### src/rtl/paged_address_sequencer.sv
// Paged address sequencer: queues {page_count, base} commands and emits one
// 128-byte-aligned page address per page, tracking completion via the reader's tlast.
module paged_address_sequencer #(
    parameter int unsigned ADDR_WIDTH  = 32,
    parameter int unsigned COUNT_WIDTH = 16,
    parameter int unsigned PAGE_SIZE   = 2048,
    parameter int unsigned FIFO_DEPTH  = 4
) (
    input  logic                              aclk,
    input  logic                              reset,
    input  logic                              s_cmd_tvalid,
    output logic                              s_cmd_tready,
    input  logic [ADDR_WIDTH+COUNT_WIDTH-1:0] s_cmd_tdata,
    output logic                              m_axis_tvalid,
    input  logic                              m_axis_tready,
    output logic                              m_axis_tlast,
    output logic [31:0]                       m_axis_tdata,
    input  logic                              s_mon_tvalid,
    input  logic                              s_mon_tlast,
    output logic                              busy,
    output logic                              cmd_done
);

    localparam int unsigned PTR_W  = $clog2(FIFO_DEPTH);
    localparam int unsigned CNT_W  = PTR_W + 1;
    localparam int unsigned PEND_W = $clog2(FIFO_DEPTH + 2) + 1;
    localparam int unsigned CMD_W  = ADDR_WIDTH + COUNT_WIDTH;

    localparam logic [CNT_W-1:0]      DEPTH      = CNT_W'(FIFO_DEPTH);
    localparam logic [ADDR_WIDTH-1:0] PAGE_INC   = ADDR_WIDTH'(PAGE_SIZE);
    localparam logic [ADDR_WIDTH-1:0] ALIGN_MASK = {{(ADDR_WIDTH-7){1'b1}}, 7'b0};

    typedef enum logic {
        IDLE,
        EMIT
    } state_t;

    state_t state, state_next;

    logic [CMD_W-1:0]       mem [FIFO_DEPTH];
    logic [PTR_W-1:0]       wr_ptr, rd_ptr;
    logic [CNT_W-1:0]       fifo_cnt, fifo_cnt_next;
    logic                   head_fresh;
    logic                   push, pop;

    logic [ADDR_WIDTH-1:0]  head_base;
    logic [COUNT_WIDTH-1:0] head_count;
    logic [ADDR_WIDTH-1:0]  cur, cur_next;
    logic [COUNT_WIDTH-1:0] remaining, remaining_next;

    logic                   last_hs, mon_last;
    logic [PEND_W-1:0]      pending;

    assign push                    = s_cmd_tvalid & s_cmd_tready;
    assign {head_count, head_base} = mem[rd_ptr];
    assign m_axis_tdata            = 32'(cur);
    assign last_hs                 = m_axis_tvalid & m_axis_tready & m_axis_tlast;
    assign mon_last                = s_mon_tvalid & s_mon_tlast & (pending != '0);
    assign busy                    = (fifo_cnt != '0) | (state != IDLE) | (pending != '0);

    always_comb begin
        fifo_cnt_next = fifo_cnt;
        if (push && !pop) begin
            fifo_cnt_next = fifo_cnt + CNT_W'(1);
        end else if (pop && !push) begin
            fifo_cnt_next = fifo_cnt - CNT_W'(1);
        end
    end

    // A head entry written on the previous edge is held back one cycle, which
    // gives the two-edge command-to-address latency while keeping a single
    // idle cycle between back-to-back queued commands.
    always_comb begin
        state_next     = state;
        pop            = 1'b0;
        cur_next       = cur;
        remaining_next = remaining;
        m_axis_tvalid  = 1'b0;
        m_axis_tlast   = 1'b0;
        case (state)
            IDLE: begin
                if (fifo_cnt != '0 && !head_fresh) begin
                    pop = 1'b1;
                    if (head_count != '0) begin
                        cur_next       = head_base & ALIGN_MASK;
                        remaining_next = head_count;
                        state_next     = EMIT;
                    end
                end
            end
            EMIT: begin
                m_axis_tvalid = 1'b1;
                m_axis_tlast  = (remaining == COUNT_WIDTH'(1));
                if (m_axis_tready) begin
                    cur_next       = cur + PAGE_INC;
                    remaining_next = remaining - COUNT_WIDTH'(1);
                    if (m_axis_tlast) begin
                        state_next = IDLE;
                    end
                end
            end
        endcase
    end

    always_ff @(posedge aclk or posedge reset) begin
        if (reset) begin
            state        <= IDLE;
            wr_ptr       <= '0;
            rd_ptr       <= '0;
            fifo_cnt     <= '0;
            head_fresh   <= 1'b0;
            s_cmd_tready <= 1'b0;
            cur          <= '0;
            remaining    <= '0;
        end else begin
            state        <= state_next;
            cur          <= cur_next;
            remaining    <= remaining_next;
            fifo_cnt     <= fifo_cnt_next;
            s_cmd_tready <= (fifo_cnt_next < DEPTH);
            head_fresh   <= push && ((fifo_cnt == '0) || (pop && fifo_cnt == CNT_W'(1)));
            if (push) begin
                wr_ptr <= wr_ptr + PTR_W'(1);
            end
            if (pop) begin
                rd_ptr <= rd_ptr + PTR_W'(1);
            end
        end
    end

    always_ff @(posedge aclk) begin
        if (push) begin
            mem[wr_ptr] <= s_cmd_tdata;
        end
    end

    // Monitor tlast with nothing outstanding is dropped rather than underflowing.
    always_ff @(posedge aclk or posedge reset) begin
        if (reset) begin
            pending  <= '0;
            cmd_done <= 1'b0;
        end else begin
            cmd_done <= mon_last;
            case ({last_hs, mon_last})
                2'b10:   pending <= pending + PEND_W'(1);
                2'b01:   pending <= pending - PEND_W'(1);
                default: pending <= pending;
            endcase
        end
    end

endmodule

### config.mk
export PLATFORM = asap7
export DESIGN_NAME = paged_address_sequencer
export DESIGN_NICKNAME = d
export VERILOG_FILES = /design/src/rtl/paged_address_sequencer.sv
export SDC_FILE = /design/constraint.sdc
export NUM_CORES = 1
export LEC_CHECK = 0
export BUFFER_PORTS_ARGS = -buffer_cell BUFx2_ASAP7_75t_R
export CORE_ASPECT_RATIO = 1.75
export CORE_MARGIN = 1
export CORE_UTILIZATION = 50
export CORNER = BC
export DETAILED_ROUTE_END_ITERATION = 8
export PLACE_DENSITY = 0.77
export SLEW_MARGIN = 30
export SYNTH_ARGS = -nofsm -noshare
export SYNTH_HDL_FRONTEND = slang
export SYNTH_SLANG_ARGS = --single-unit
### constraint.sdc
# times in ps, capacitances in fF
create_clock -name aclk -period 330 [get_ports aclk]
set_input_delay 49.5 -clock aclk [delete_from_list [all_inputs] [get_ports aclk]]
set_output_delay 49.5 -clock aclk [all_outputs]
set_load 10 [all_outputs]
==> flow_results.xml, run 1 <==
<?xml version="1.0" encoding="UTF-8"?>
<metrics>
  <group name="outcome">
    <metric name="result_of_the_run" unit="">finished clean</metric>
  </group>
  <group name="floorplan">
    <metric name="floorplan.initialDensity" unit="">0.5039</metric>
    <metric name="die_width" unit="um">15.49</metric>
    <metric name="std_cell_rows" unit="">87</metric>
    <metric name="dieHeight" unit="um">25.60</metric>
    <metric name="num_io_pins" unit="">91</metric>
    <metric name="floorplan.die_area" unit="um2">396.5</metric>
    <metric name="core-area" unit="um2">315.8</metric>
  </group>
  <group name="timing">
    <metric name="hold_slack" unit="ps">3.066</metric>
    <metric name="max_slew_vio_count" unit="">0</metric>
    <metric name="period_share" unit="">0.9786</metric>
    <metric name="fmax" unit="GHz">3.097</metric>
    <metric name="timing.final.setup_violations" unit="">0</metric>
    <metric name="max_slew.worst_pin.slew" unit="ps">152.6</metric>
    <metric name="final-hold-violation-count" unit="">0</metric>
    <metric name="fin_skew" unit="ps">5.753</metric>
    <metric name="fin_crit" unit="ps">322.9</metric>
    <metric name="totalNegativeSetupSlack" unit="ps">0</metric>
    <metric name="max_slew_margin" unit="">0.5232</metric>
    <metric name="rsz0062_at_grt" unit="">no</metric>
  </group>
  <group name="yosys">
    <metric name="yosys.cell_types.count" unit="">38</metric>
    <metric name="synth.yosys.warnings" unit="">1</metric>
    <metric name="ys_async_sr_fraction" unit="">0.2545</metric>
    <metric name="synthTopCellsByArea" unit="">DFFHQNx1, DFFASRHQNx1, AO21x1</metric>
    <metric name="synth.ff_latch_count" unit="">220</metric>
    <metric name="synth_cells" unit="">1245</metric>
    <metric name="synthesis.area_per_instance" unit="um2">0.1278</metric>
    <metric name="synthDominantCellAreaShare" unit="">0.3005</metric>
    <metric name="netlist_area" unit="um2">159.2</metric>
    <metric name="synth-seq-area-share" unit="">0.4339</metric>
    <metric name="commonest_cells_post_synth" unit="">AO21x1, NOR2x1, DFFHQNx1</metric>
    <metric name="yosys_most_used_dff" unit="">DFFHQNx1</metric>
    <metric name="post_synth_top_area_cell" unit="">DFFHQNx1</metric>
    <metric name="synth_most_common_cell" unit="">AO21x1</metric>
  </group>
  <group name="final_layout">
    <metric name="share_of_cells_above_drive_strength_1" unit="">0.2320</metric>
    <metric name="antenna-diode-count" unit="">0</metric>
    <metric name="n_fill_cell" unit="">1666</metric>
    <metric name="area.growth.synth_to_final" unit="%">9.372</metric>
    <metric name="final_util" unit="">0.5511</metric>
    <metric name="nNetsFinal" unit="">1394</metric>
  </group>
  <group name="power_and_ir_drop">
    <metric name="sw_ratio" unit="">0.3222</metric>
    <metric name="power.share.clock" unit="">0.163</metric>
    <metric name="cellLeakagePower" unit="uW">0.1032</metric>
    <metric name="p_comb_frac" unit="">0.354</metric>
    <metric name="ir_drop" unit="mV">6.837</metric>
    <metric name="p_sw" unit="uW">1411</metric>
    <metric name="intPower" unit="uW">2969</metric>
    <metric name="power-per-cell-area" unit="nW/um2">25160</metric>
    <metric name="power_frac_seq" unit="">0.482</metric>
  </group>
  <group name="critical_path">
    <metric name="rr_endpoint" unit="">remaining[11]$_DFFE_PP0P_</metric>
    <metric name="arrival" unit="ps">273</metric>
    <metric name="type_of_destination_of_the_critical_path" unit="">output port</metric>
    <metric name="timing.reg2reg.worst_path_depth" unit="">10</metric>
    <metric name="r2r_start" unit="">rd_ptr[1]$_DFFE_PP0P_</metric>
    <metric name="timing.critical_path.from_type" unit="">flop</metric>
    <metric name="reg2reg_setup_slack" unit="ps">13</metric>
    <metric name="critPathRequiredTime" unit="ps">281</metric>
    <metric name="timing.setup.critical_path_class" unit="">reg -&gt; out</metric>
    <metric name="critical_path.max_fanout" unit="">6</metric>
  </group>
  <group name="detailed_routing">
    <metric name="detail_route.wirelength.m2" unit="um">1115</metric>
    <metric name="drc" unit="">0</metric>
    <metric name="routed-via-count" unit="">10959</metric>
    <metric name="detailroute.wirelength.m3" unit="um">1724</metric>
    <metric name="drt-initial-drc-count" unit="">303</metric>
    <metric name="detailroute.wirelength.m4" unit="um">288</metric>
    <metric name="routed_via_density" unit="">7.215</metric>
    <metric name="totalWireLength" unit="um">3227</metric>
    <metric name="drtAntennaViolNets" unit="">0</metric>
    <metric name="detailedRoute.firstPassIterationCount" unit="">4</metric>
    <metric name="detail_route.wl_per_cell" unit="um">2.124</metric>
  </group>
  <group name="worst_hold_path">
    <metric name="timing.hold.worst_path_depth" unit="">2</metric>
    <metric name="worst_hold_path.endpoint" unit="">mem[1][25]$_DFFE_PP_</metric>
    <metric name="hold_sp" unit="">s_cmd_tdata[25]</metric>
    <metric name="worst_hold_path_type" unit="">in -&gt; reg</metric>
  </group>
  <group name="global_routing">
    <metric name="grt_use_total" unit="">0.09747</metric>
    <metric name="grt_overflow_total" unit="">0</metric>
    <metric name="first_pass_grt_wire_length" unit="um">5076</metric>
    <metric name="grt_pass1_vias" unit="">9995</metric>
    <metric name="pin_count_of_the_biggest_net_entering_global_routing" unit="">73</metric>
  </group>
  <group name="run">
    <metric name="timing.max_cap.violations" unit="">0</metric>
  </group>
  <group name="place">
    <metric name="buffer_ports.inserted" unit="">76</metric>
    <metric name="gpl.final_weighted_congestion" unit="">0.5634</metric>
    <metric name="dp_hpwl" unit="um">2240</metric>
  </group>
  <group name="clock_network">
    <metric name="cts_buffer_depth" unit="">3</metric>
    <metric name="clkSinkCount" unit="">220</metric>
    <metric name="clock_transition_at_the_register_clock_pins_on_the_worst_setup_and_hold_paths_after_cts" unit="ps">16</metric>
    <metric name="htree_num_levels" unit="">1</metric>
    <metric name="cts_tree" unit="">done</metric>
    <metric name="clk-insertion-delay-late" unit="ps">62</metric>
    <metric name="cts_inserted_buffers" unit="">12</metric>
    <metric name="cts_root_buffer" unit="">BUFx8</metric>
  </group>
</metrics>
## power groups by stage
stage / clock [uW] / combinational, uW / sequential, uW
after floorplan: 0 / 1410 / 2110
after global placement: 0 / 1530 / 2140
after detailed placement: 0 / 1540 / 2140
after CTS: 719 / 1550 / 2110
after global routing: 743 / 1630 / 2140
final: 716 / 1550 / 2110
## layout make-up
class | instances | area, um2 | share of cell area
tie cells | 63 | 2.756 | 0.01583
repair buffers | 113 | 9.360 | 0.05377
well taps | 174 | 5.074 | 0.02915
clock buffers | 18 | 4.301 | 0.02471
clock inverters | 2 | 0.4811 | 0.002764
multi-input cells | 808 | 77.73 | 0.4465
inverters | 121 | 5.322 | 0.03057
flip-flops and latches | 220 | 69.05 | 0.3967
## flip-flops by register name (all words and copies together), names as in the netlist
register / cells
state: 1
remaining: 16
wr_ptr: 2
pending: 4
fifo_cnt: 3
cmd_done: 1
rd_ptr: 2
head_fresh: 1
m_axis_tdata: 25
mem: 164
s_cmd_tready: 1
## worst max-delay path, cell delays in order (launching register included)
cell and delay, ps:
DFFASRHQNx1 56, AND4x1 37, AND5x1 36, AND5x1 36, AND2x2 18, BUFx2 25
## metrics by stage
| step | setup WS (ps) | area [um2] | power [uW] | cells |
|---|---|---|---|---|
| 3_3_place_gp | 14.34 | 169.3 | 3664 | 1499 |
| 3_5_place_dp | 11.43 | 169.3 | 3685 | 1499 |
| 2_1_floorplan | 24.89 | 161.8 | 3523 | 1306 |
| 5_1_grt | 1.785 | 174.1 | 4509 | 1519 |
| 6_report | 7.078 | 174.1 | 4380 | 1519 |
| 4_1_cts | 8.051 | 174.1 | 4383 | 1519 |
## cells by family after synthesis
logic type,share of synthesized area
adder cells (fa/ha/maj),0.001283
flip-flops,0.4339
buffers and inverters,0.07759
AND/OR/NAND/NOR,0.2367
XOR/XNOR,0.01209
AO/OA/AOI/OAI,0.2379
other,0.0005497
## cells in the final DEF, fill, tap and decap left out, types with 25 or more instances in the layout
cell and instances:
DFFHQNx1 164, TIEHIx1 56, DFFASRHQNx1 56, BUFx3 27, BUFx2 79, OA21x2 28, OA211x2 79, AO21x1 217
NOR2x1 178, OR3x1 52, NAND2x1 78, INVx1 120, AND2x2 25
## repair_timing
action	4_1_cts	5_1_grt
setup endpoints to repair	0	3
setup buffers	0	0
gates resized for setup	0	1
hold buffers	0	0
## worst max-delay path by stage
stage | startpoint | endpoint | slack [ps] | depth (start not counted)
finish | remaining[5]$_DFFE_PP0P_ | m_axis_tlast | 7 | 5
floorplan | rd_ptr[0]$_DFFE_PP0P_ | remaining[3]$_DFFE_PP0P_ | 25 | 11
detailed placement | rd_ptr[1]$_DFFE_PP0P_ | remaining[11]$_DFFE_PP0P_ | 11 | 10
global route | remaining[5]$_DFFE_PP0P_ | m_axis_tlast | 2 | 5
CTS | remaining[5]$_DFFE_PP0P_ | m_axis_tlast | 8 | 5
global placement | rd_ptr[1]$_DFFE_PP0P_ | remaining[11]$_DFFE_PP0P_ | 14 | 10
## metal layers
metal / share of wire / GRT usage
M2: 0.35 / 0.2081
M3: 0.53 / 0.2219
M4: 0.089 / 0.01574
M5: 0.031 / 0.02321
M6: 0 / 0
M7: 0 / 0
Note: power is estimated with default switching activity, not from simulation.
==> run 2: changes to the inputs <==
PLACE_DENSITY = 0.8   (was 0.77)
clock period = 290 ps   (was 330 ps; I/O delays follow)
==> flow_results.xml, run 2 (synthesized netlist as in run 1, its figures left out) <==
<?xml version="1.0" encoding="UTF-8"?>
<metrics>
  <group name="outcome">
    <metric name="result_of_the_run" unit="">complete, but fails checks</metric>
    <metric name="violated_checks" unit="">setup timing</metric>
  </group>
  <group name="final_layout">
    <metric name="register_containing_the_most_flip_flops_in_the_final_layout" unit="">mem</metric>
    <metric name="layout.cells.most_common_list" unit="">AO21x1, NOR2x1, DFFHQNx1</metric>
    <metric name="share_of_cells_above_drive_strength_1" unit="">0.2863</metric>
    <metric name="most_common_cell_after_layout_fill_and_taps_aside" unit="">AO21x1</metric>
    <metric name="antenna-diode-count" unit="">0</metric>
    <metric name="nNetsFinal" unit="">1488</metric>
    <metric name="largest_register_ffs" unit="">164</metric>
    <metric name="area.growth.synth_to_final" unit="%">15.45</metric>
  </group>
  <group name="worst_hold_path">
    <metric name="worst_hold_path.endpoint" unit="">mem[1][46]$_DFFE_PP_</metric>
    <metric name="worst_hold_path_type" unit="">in -&gt; reg</metric>
    <metric name="hold_sp" unit="">s_cmd_tdata[46]</metric>
    <metric name="timing.hold.worst_path_depth" unit="">3</metric>
  </group>
  <group name="floorplan">
    <metric name="floorplan.initialDensity" unit="">0.5039</metric>
    <metric name="std_cell_rows" unit="">87</metric>
    <metric name="die_width" unit="um">15.49</metric>
    <metric name="core-area" unit="um2">315.8</metric>
    <metric name="floorplan.die_area" unit="um2">396.5</metric>
    <metric name="num_io_pins" unit="">91</metric>
    <metric name="dieHeight" unit="um">25.60</metric>
  </group>
  <group name="timing">
    <metric name="totalNegativeSetupSlack" unit="ps">-172.9</metric>
    <metric name="rsz0062_at_grt" unit="">yes</metric>
    <metric name="max_slew.worst_pin.slew" unit="ps">175.8</metric>
    <metric name="hold_slack" unit="ps">5.476</metric>
    <metric name="fin_skew" unit="ps">9.247</metric>
    <metric name="max_slew_margin" unit="">0.4507</metric>
    <metric name="fmax" unit="GHz">3.338</metric>
    <metric name="max_slew_vio_count" unit="">0</metric>
    <metric name="period_share" unit="">1.033</metric>
    <metric name="timing.final.setup_violations" unit="">32</metric>
    <metric name="layout_setup_ws" unit="ps">-9.586</metric>
    <metric name="final-hold-violation-count" unit="">0</metric>
    <metric name="fin_crit" unit="ps">299.6</metric>
  </group>
  <group name="global_routing">
    <metric name="first_pass_grt_wire_length" unit="um">5217</metric>
    <metric name="grt_overflow_total" unit="">0</metric>
    <metric name="grt_use_total" unit="">0.09984</metric>
    <metric name="grt_pass1_vias" unit="">10570</metric>
    <metric name="pin_count_of_the_biggest_net_entering_global_routing" unit="">65</metric>
  </group>
  <group name="place">
    <metric name="dp_hpwl" unit="um">2287</metric>
    <metric name="buffer_ports.inserted" unit="">76</metric>
    <metric name="gpl.final_weighted_congestion" unit="">0.5653</metric>
  </group>
  <group name="detailed_routing">
    <metric name="drc" unit="">0</metric>
    <metric name="drt-initial-drc-count" unit="">288</metric>
    <metric name="drtAntennaViolNets" unit="">0</metric>
    <metric name="detailroute.wirelength.m3" unit="um">1810</metric>
    <metric name="totalWireLength" unit="um">3311</metric>
    <metric name="routed_via_density" unit="">7.061</metric>
    <metric name="detailedRoute.firstPassIterationCount" unit="">4</metric>
    <metric name="routed-via-count" unit="">11389</metric>
    <metric name="detail_route.wirelength.m2" unit="um">1135</metric>
    <metric name="detail_route.wl_per_cell" unit="um">2.053</metric>
    <metric name="detailroute.wirelength.m4" unit="um">261</metric>
  </group>
  <group name="power_and_ir_drop">
    <metric name="cellLeakagePower" unit="uW">0.1140</metric>
    <metric name="totalPowerFinal" unit="uW">5098</metric>
    <metric name="power_frac_seq" unit="">0.469</metric>
    <metric name="sw_ratio" unit="">0.3228</metric>
    <metric name="ir_drop" unit="mV">7.118</metric>
    <metric name="p_sw" unit="uW">1646</metric>
    <metric name="power.share.clock" unit="">0.162</metric>
    <metric name="power-per-cell-area" unit="nW/um2">27750</metric>
    <metric name="p_comb_frac" unit="">0.369</metric>
    <metric name="intPower" unit="uW">3453</metric>
  </group>
  <group name="clock_network">
    <metric name="clock_transition_at_the_register_clock_pins_on_the_worst_setup_and_hold_paths_after_cts" unit="ps">27</metric>
    <metric name="cts_root_buffer" unit="">BUFx8</metric>
    <metric name="cts_buffer_depth" unit="">3</metric>
    <metric name="cts_inserted_buffers" unit="">12</metric>
    <metric name="htree_num_levels" unit="">1</metric>
    <metric name="clk-insertion-delay-late" unit="ps">65</metric>
    <metric name="cts_tree" unit="">done</metric>
    <metric name="clkSinkCount" unit="">220</metric>
  </group>
  <group name="critical_path">
    <metric name="timing.reg2reg.worst_path_depth" unit="">11</metric>
    <metric name="r2r_start" unit="">rd_ptr[1]$_DFFE_PP0P_</metric>
    <metric name="critical_path.max_fanout" unit="">11</metric>
    <metric name="critPathRequiredTime" unit="ps">335</metric>
    <metric name="type_of_destination_of_the_critical_path" unit="">flop</metric>
    <metric name="rr_endpoint" unit="">remaining[8]$_DFFE_PP0P_</metric>
    <metric name="reg2reg_setup_slack" unit="ps">-10</metric>
    <metric name="timing.critical_path.from_type" unit="">flop</metric>
    <metric name="timing.setup.critical_path_class" unit="">reg -&gt; reg</metric>
    <metric name="arrival" unit="ps">345</metric>
  </group>
  <group name="run">
    <metric name="timing.max_cap.violations" unit="">0</metric>
  </group>
</metrics>
## run 2: final cells by class
cell class,instances,area (um2)
Clock inverter,5,0.7144
Sequential cell,220,69.05
Clock buffer,15,4.141
Fill cell,1623,132.1
Inverter,121,5.336
Tap cell,174,5.074
Multi-Input combinational cell,808,78.35
Timing Repair Buffer,207,18.31
Tie cell,63,2.756
## run 2: metal layers
metal | up-vias | global-route usage | share of wire
M7 | - | 0 | 0
M6 | 0 | 0 | 0
M5 | 0 | 0.02372 | 0.031
M4 | 80 | 0.01289 | 0.079
M3 | 579 | 0.2339 | 0.55
M2 | 6244 | 0.2084 | 0.34
M1 | 4486 | - | -
## run 2: worst max path at each step
| stage | start | to | slack (ps) | depth (start not counted) |
|---|---|---|---|---|
| 2_1_floorplan | m_axis_tdata[17]$_DFFE_PP0P_ | m_axis_tdata[30]$_DFFE_PP0P_ | -4 | 9 |
| 3_3_place_gp | rd_ptr[1]$_DFFE_PP0P_ | remaining[8]$_DFFE_PP0P_ | -4 | 10 |
| 3_5_place_dp | rd_ptr[1]$_DFFE_PP0P_ | remaining[8]$_DFFE_PP0P_ | -5 | 10 |
| 4_1_cts | rd_ptr[1]$_DFFE_PP0P_ | m_axis_tdata[19]$_DFFE_PP0P_ | -5 | 11 |
| 5_1_grt | rd_ptr[1]$_DFFE_PP0P_ | remaining[8]$_DFFE_PP0P_ | -17 | 11 |
| 6_report | rd_ptr[1]$_DFFE_PP0P_ | remaining[8]$_DFFE_PP0P_ | -10 | 11 |
## run 2: power groups by stage
stage / clock, uW / combinational (uW) / sequential (uW)
global placement: 0 / 1830 / 2420
CTS: 830 / 1870 / 2390
finish: 825 / 1880 / 2390
global route: 854 / 1970 / 2420
detailed placement: 0 / 1850 / 2420
floorplan: 0 / 1610 / 2400
## run 2: what timing repair did
action                                 4_1_cts  5_1_grt
setup buffers                                3        4
hold buffers                                41        2
resized for setup                           15       13
setup endpoints to repair                   28       38
cloned                                       5        1
endpoints found under the hold margin      149        6
pin swaps                                    5        5
## run 2: per-stage QoR
| stage | instance area, um2 | instances | worst slack (ps) | utilization |
|---|---|---|---|---|
| final | 183.7 | 1613 | -9.586 | 0.5817 |
| after global routing | 183.7 | 1613 | -17.06 | 0.5817 |
| after CTS | 182.4 | 1606 | -4.618 | 0.5774 |
| after detailed placement | 173.1 | 1537 | -4.546 | 0.5480 |
| after global placement | 173.1 | 1537 | -4.199 | 0.5480 |
| after floorplan | 162.2 | 1306 | -3.883 | - |
## run 2: critical path: stages, from the launching register on
cell and delay, ps:
DFFASRHQNx1 43, BUFx6f 18, BUFx12f 16, NAND2x2 6, OA211x2 27, OR4x1 26, OR5x1 40, NOR3x2 20
OR2x6 25, BUFx12f 15, AO221x1 17, OA211x2 19
==> run 3: changes to the inputs <==
CORE_UTILIZATION = 31   (was 50)
PLACE_DENSITY = 0.57   (was 0.8)
==> flow_results.xml, run 3 (synthesized netlist as in run 1, its figures left out) <==
<?xml version="1.0" encoding="UTF-8"?>
<metrics>
  <group name="timing">
    <metric name="layout_setup_ws" unit="ps">-19.67</metric>
    <metric name="fmax" unit="GHz">3.229</metric>
    <metric name="fin_crit" unit="ps">309.7</metric>
    <metric name="max_slew_margin" unit="">0.4632</metric>
    <metric name="max_slew.worst_pin.slew" unit="ps">171.8</metric>
    <metric name="totalNegativeSetupSlack" unit="ps">-551.5</metric>
    <metric name="final-hold-violation-count" unit="">0</metric>
    <metric name="timing.final.setup_violations" unit="">41</metric>
    <metric name="period_share" unit="">1.068</metric>
    <metric name="fin_skew" unit="ps">6.446</metric>
    <metric name="max_slew_vio_count" unit="">0</metric>
    <metric name="rsz0062_at_grt" unit="">yes</metric>
  </group>
  <group name="critical_path">
    <metric name="max_stage_delay" unit="ps">51</metric>
    <metric name="timing.critical_path.from_type" unit="">flop</metric>
    <metric name="rr_endpoint" unit="">m_axis_tdata[21]$_DFFE_PP0P_</metric>
    <metric name="critPathRequiredTime" unit="ps">338</metric>
    <metric name="type_of_destination_of_the_critical_path" unit="">flop</metric>
    <metric name="r2r_start" unit="">rd_ptr[1]$_DFFE_PP0P_</metric>
    <metric name="arrival" unit="ps">358</metric>
    <metric name="slowest_stage" unit="">DFFASRHQNx1</metric>
    <metric name="timing.setup.critical_path_class" unit="">reg -&gt; reg</metric>
    <metric name="reg2reg_setup_slack" unit="ps">-20</metric>
    <metric name="critical_path.max_fanout" unit="">18</metric>
    <metric name="critical_path.top_delay_family" unit="">simple AND/OR/NAND/NOR gates</metric>
    <metric name="timing.reg2reg.worst_path_depth" unit="">10</metric>
    <metric name="number_of_buffer_and_inverter_stages_on_the_critical_path" unit="">2</metric>
    <metric name="path_common_cell" unit="">OA211x2</metric>
    <metric name="critical_path.cell_chain" unit="">BUFx10 -&gt; NAND2x1 -&gt; OA211x2 -&gt; OR4x1 -&gt; OR5x1 -&gt; NOR3x2 -&gt; OR2x6 -&gt; BUFx12f -&gt; OR3x1 -&gt; OA211x2</metric>
  </group>
  <group name="place">
    <metric name="gpl.final_weighted_congestion" unit="">0.5676</metric>
    <metric name="buffer_ports.inserted" unit="">76</metric>
    <metric name="placed_cells_incl_taps" unit="">1585</metric>
    <metric name="dp_hpwl" unit="um">2474</metric>
    <metric name="dpl_cell_area" unit="um2">174.5</metric>
  </group>
  <group name="floorplan">
    <metric name="floorplan.initialDensity" unit="">0.3140</metric>
    <metric name="floorplan.die_area" unit="um2">611.6</metric>
    <metric name="num_io_pins" unit="">91</metric>
    <metric name="std_cell_rows" unit="">110</metric>
    <metric name="dieHeight" unit="um">31.97</metric>
    <metric name="die_width" unit="um">19.13</metric>
    <metric name="core-area" unit="um2">506.8</metric>
  </group>
  <group name="clock_network">
    <metric name="cts_buffer_depth" unit="">3</metric>
    <metric name="cts_root_buffer" unit="">BUFx8</metric>
    <metric name="clkSinkCount" unit="">220</metric>
    <metric name="clk-insertion-delay-late" unit="ps">64</metric>
    <metric name="htree_num_levels" unit="">1</metric>
    <metric name="clock_transition_at_the_register_clock_pins_on_the_worst_setup_and_hold_paths_after_cts" unit="ps">17</metric>
    <metric name="cts_tree" unit="">done</metric>
    <metric name="cts_inserted_buffers" unit="">13</metric>
  </group>
  <group name="power_and_ir_drop">
    <metric name="power-per-cell-area" unit="nW/um2">27580</metric>
    <metric name="ir_drop" unit="mV">6.760</metric>
    <metric name="cellLeakagePower" unit="uW">0.1145</metric>
  </group>
  <group name="global_routing">
    <metric name="grt_pass1_vias" unit="">10367</metric>
    <metric name="pin_count_of_the_biggest_net_entering_global_routing" unit="">60</metric>
    <metric name="first_pass_grt_wire_length" unit="um">5515</metric>
    <metric name="grt_use_total" unit="">0.07024</metric>
    <metric name="grt_overflow_total" unit="">0</metric>
  </group>
  <group name="detailed_routing">
    <metric name="routed_via_density" unit="">6.732</metric>
    <metric name="detail_route.wl_per_cell" unit="um">2.182</metric>
    <metric name="totalWireLength" unit="um">3629</metric>
    <metric name="routed-via-count" unit="">11196</metric>
    <metric name="drc" unit="">0</metric>
    <metric name="drtAntennaViolNets" unit="">0</metric>
    <metric name="detailedRoute.firstPassIterationCount" unit="">4</metric>
    <metric name="drt-initial-drc-count" unit="">286</metric>
  </group>
  <group name="worst_hold_path">
    <metric name="timing.hold.worst_path_depth" unit="">3</metric>
    <metric name="hold_sp" unit="">s_cmd_tdata[24]</metric>
    <metric name="worst_hold_path.endpoint" unit="">mem[1][24]$_DFFE_PP_</metric>
    <metric name="worst_hold_path_type" unit="">in -&gt; reg</metric>
  </group>
  <group name="final_layout">
    <metric name="largest_register_ffs" unit="">164</metric>
    <metric name="layout.cells.most_common_list" unit="">AO21x1, NOR2x1, DFFHQNx1</metric>
    <metric name="antenna-diode-count" unit="">0</metric>
    <metric name="most_common_cell_after_layout_fill_and_taps_aside" unit="">AO21x1</metric>
    <metric name="area.growth.synth_to_final" unit="%">16.50</metric>
    <metric name="register_containing_the_most_flip_flops_in_the_final_layout" unit="">mem</metric>
    <metric name="layoutNonFillerInstCount" unit="">1663</metric>
    <metric name="nNetsFinal" unit="">1492</metric>
    <metric name="finalInstanceArea" unit="um2">185.4</metric>
    <metric name="share_of_cells_above_drive_strength_1" unit="">0.2869</metric>
  </group>
  <group name="run">
    <metric name="timing.max_cap.violations" unit="">0</metric>
  </group>
  <group name="outcome">
    <metric name="violated_checks" unit="">setup timing</metric>
    <metric name="result_of_the_run" unit="">complete, but fails checks</metric>
  </group>
</metrics>
## run 3: cell types whose count changed in the layout (fill, tap and decap cells not counted), moves of 2 or more
cell and delta:
BUFx3 +5, NAND2x2 -2, INVx8 +2, NAND2x1 +2
## run 3: cell type report
cell class / instances / area, um2
Tap cell: 220 / 6.415
Tie cell: 63 / 2.756
Clock inverter: 4 / 0.6707
Sequential cell: 220 / 69.05
Fill cell: 2506 / 321.4
Timing Repair Buffer: 210 / 18.47
Multi-Input combinational cell: 808 / 78.22
Inverter: 121 / 5.409
Clock buffer: 17 / 4.418
## run 3: timing repair
action | 4_1_cts | 5_1_grt
hold buffers | 43 | 0
setup buffers | 0 | 13
resized for setup | 17 | 14
pin swaps | 2 | 12
hold endpoints to repair | 165 | 0
endpoints found under the setup margin | 42 | 43
gates cloned | 0 | 3
## run 3: worst max path at each step
stage,endpoint,slack [ps],startpoint,cells past startpoint
6_report,m_axis_tdata[21]$_DFFE_PP0P_,-20,rd_ptr[1]$_DFFE_PP0P_,10
5_1_grt,m_axis_tdata[18]$_DFFE_PP0P_,-27,rd_ptr[1]$_DFFE_PP0P_,11
4_1_cts,remaining[8]$_DFFE_PP0P_,-13,rd_ptr[1]$_DFFE_PP0P_,11
3_5_place_dp,remaining[11]$_DFFE_PP0P_,-32,rd_ptr[1]$_DFFE_PP0P_,11
3_3_place_gp,remaining[11]$_DFFE_PP0P_,-29,rd_ptr[1]$_DFFE_PP0P_,11
2_1_floorplan,m_axis_tdata[30]$_DFFE_PP0P_,-4,m_axis_tdata[17]$_DFFE_PP0P_,9
## run 3: per-layer routing
| layer | GRT usage | vias up | wire length, um |
|---|---|---|---|
| M1 | - | 4494 | - |
| M7 | 0 | - | 0 |
| M3 | 0.1548 | 414 | 1877 |
| M6 | 0 | 0 | 0 |
| M4 | 0.01196 | 62 | 213 |
| M5 | 0.01402 | 0 | 81 |
| M2 | 0.1575 | 6226 | 1456 |
## run 3: worst min-delay path: cells and delay by family
family	cells	cell delay (ps)
buf+inv	2	25
compound gates	1	15
## run 3: metrics by stage
step                      total power [uW]  hold WS, ps  worst slack [ps]  utilization
after detailed placement              4263        38.09            -31.77       0.3443
after CTS                             5134        2.867            -13.09       0.3621
after floorplan                       4009        36.59            -3.883            -
after global routing                  5283        2.156            -27.05       0.3659
final                                 5114        7.573            -19.67       0.3659
after global placement                4250        38.10            -28.54       0.3443
## run 3: report_power, final
group / internal (uW) / switching, uW / leakage (uW) / total, uW
logic: 1030 / 825 / 0.0781 / 1860
registers: 2000 / 397 / 0.0317 / 2390
clock network: 438 / 427 / 0.00477 / 865
total: 3470 / 1650 / 0.115 / 5110
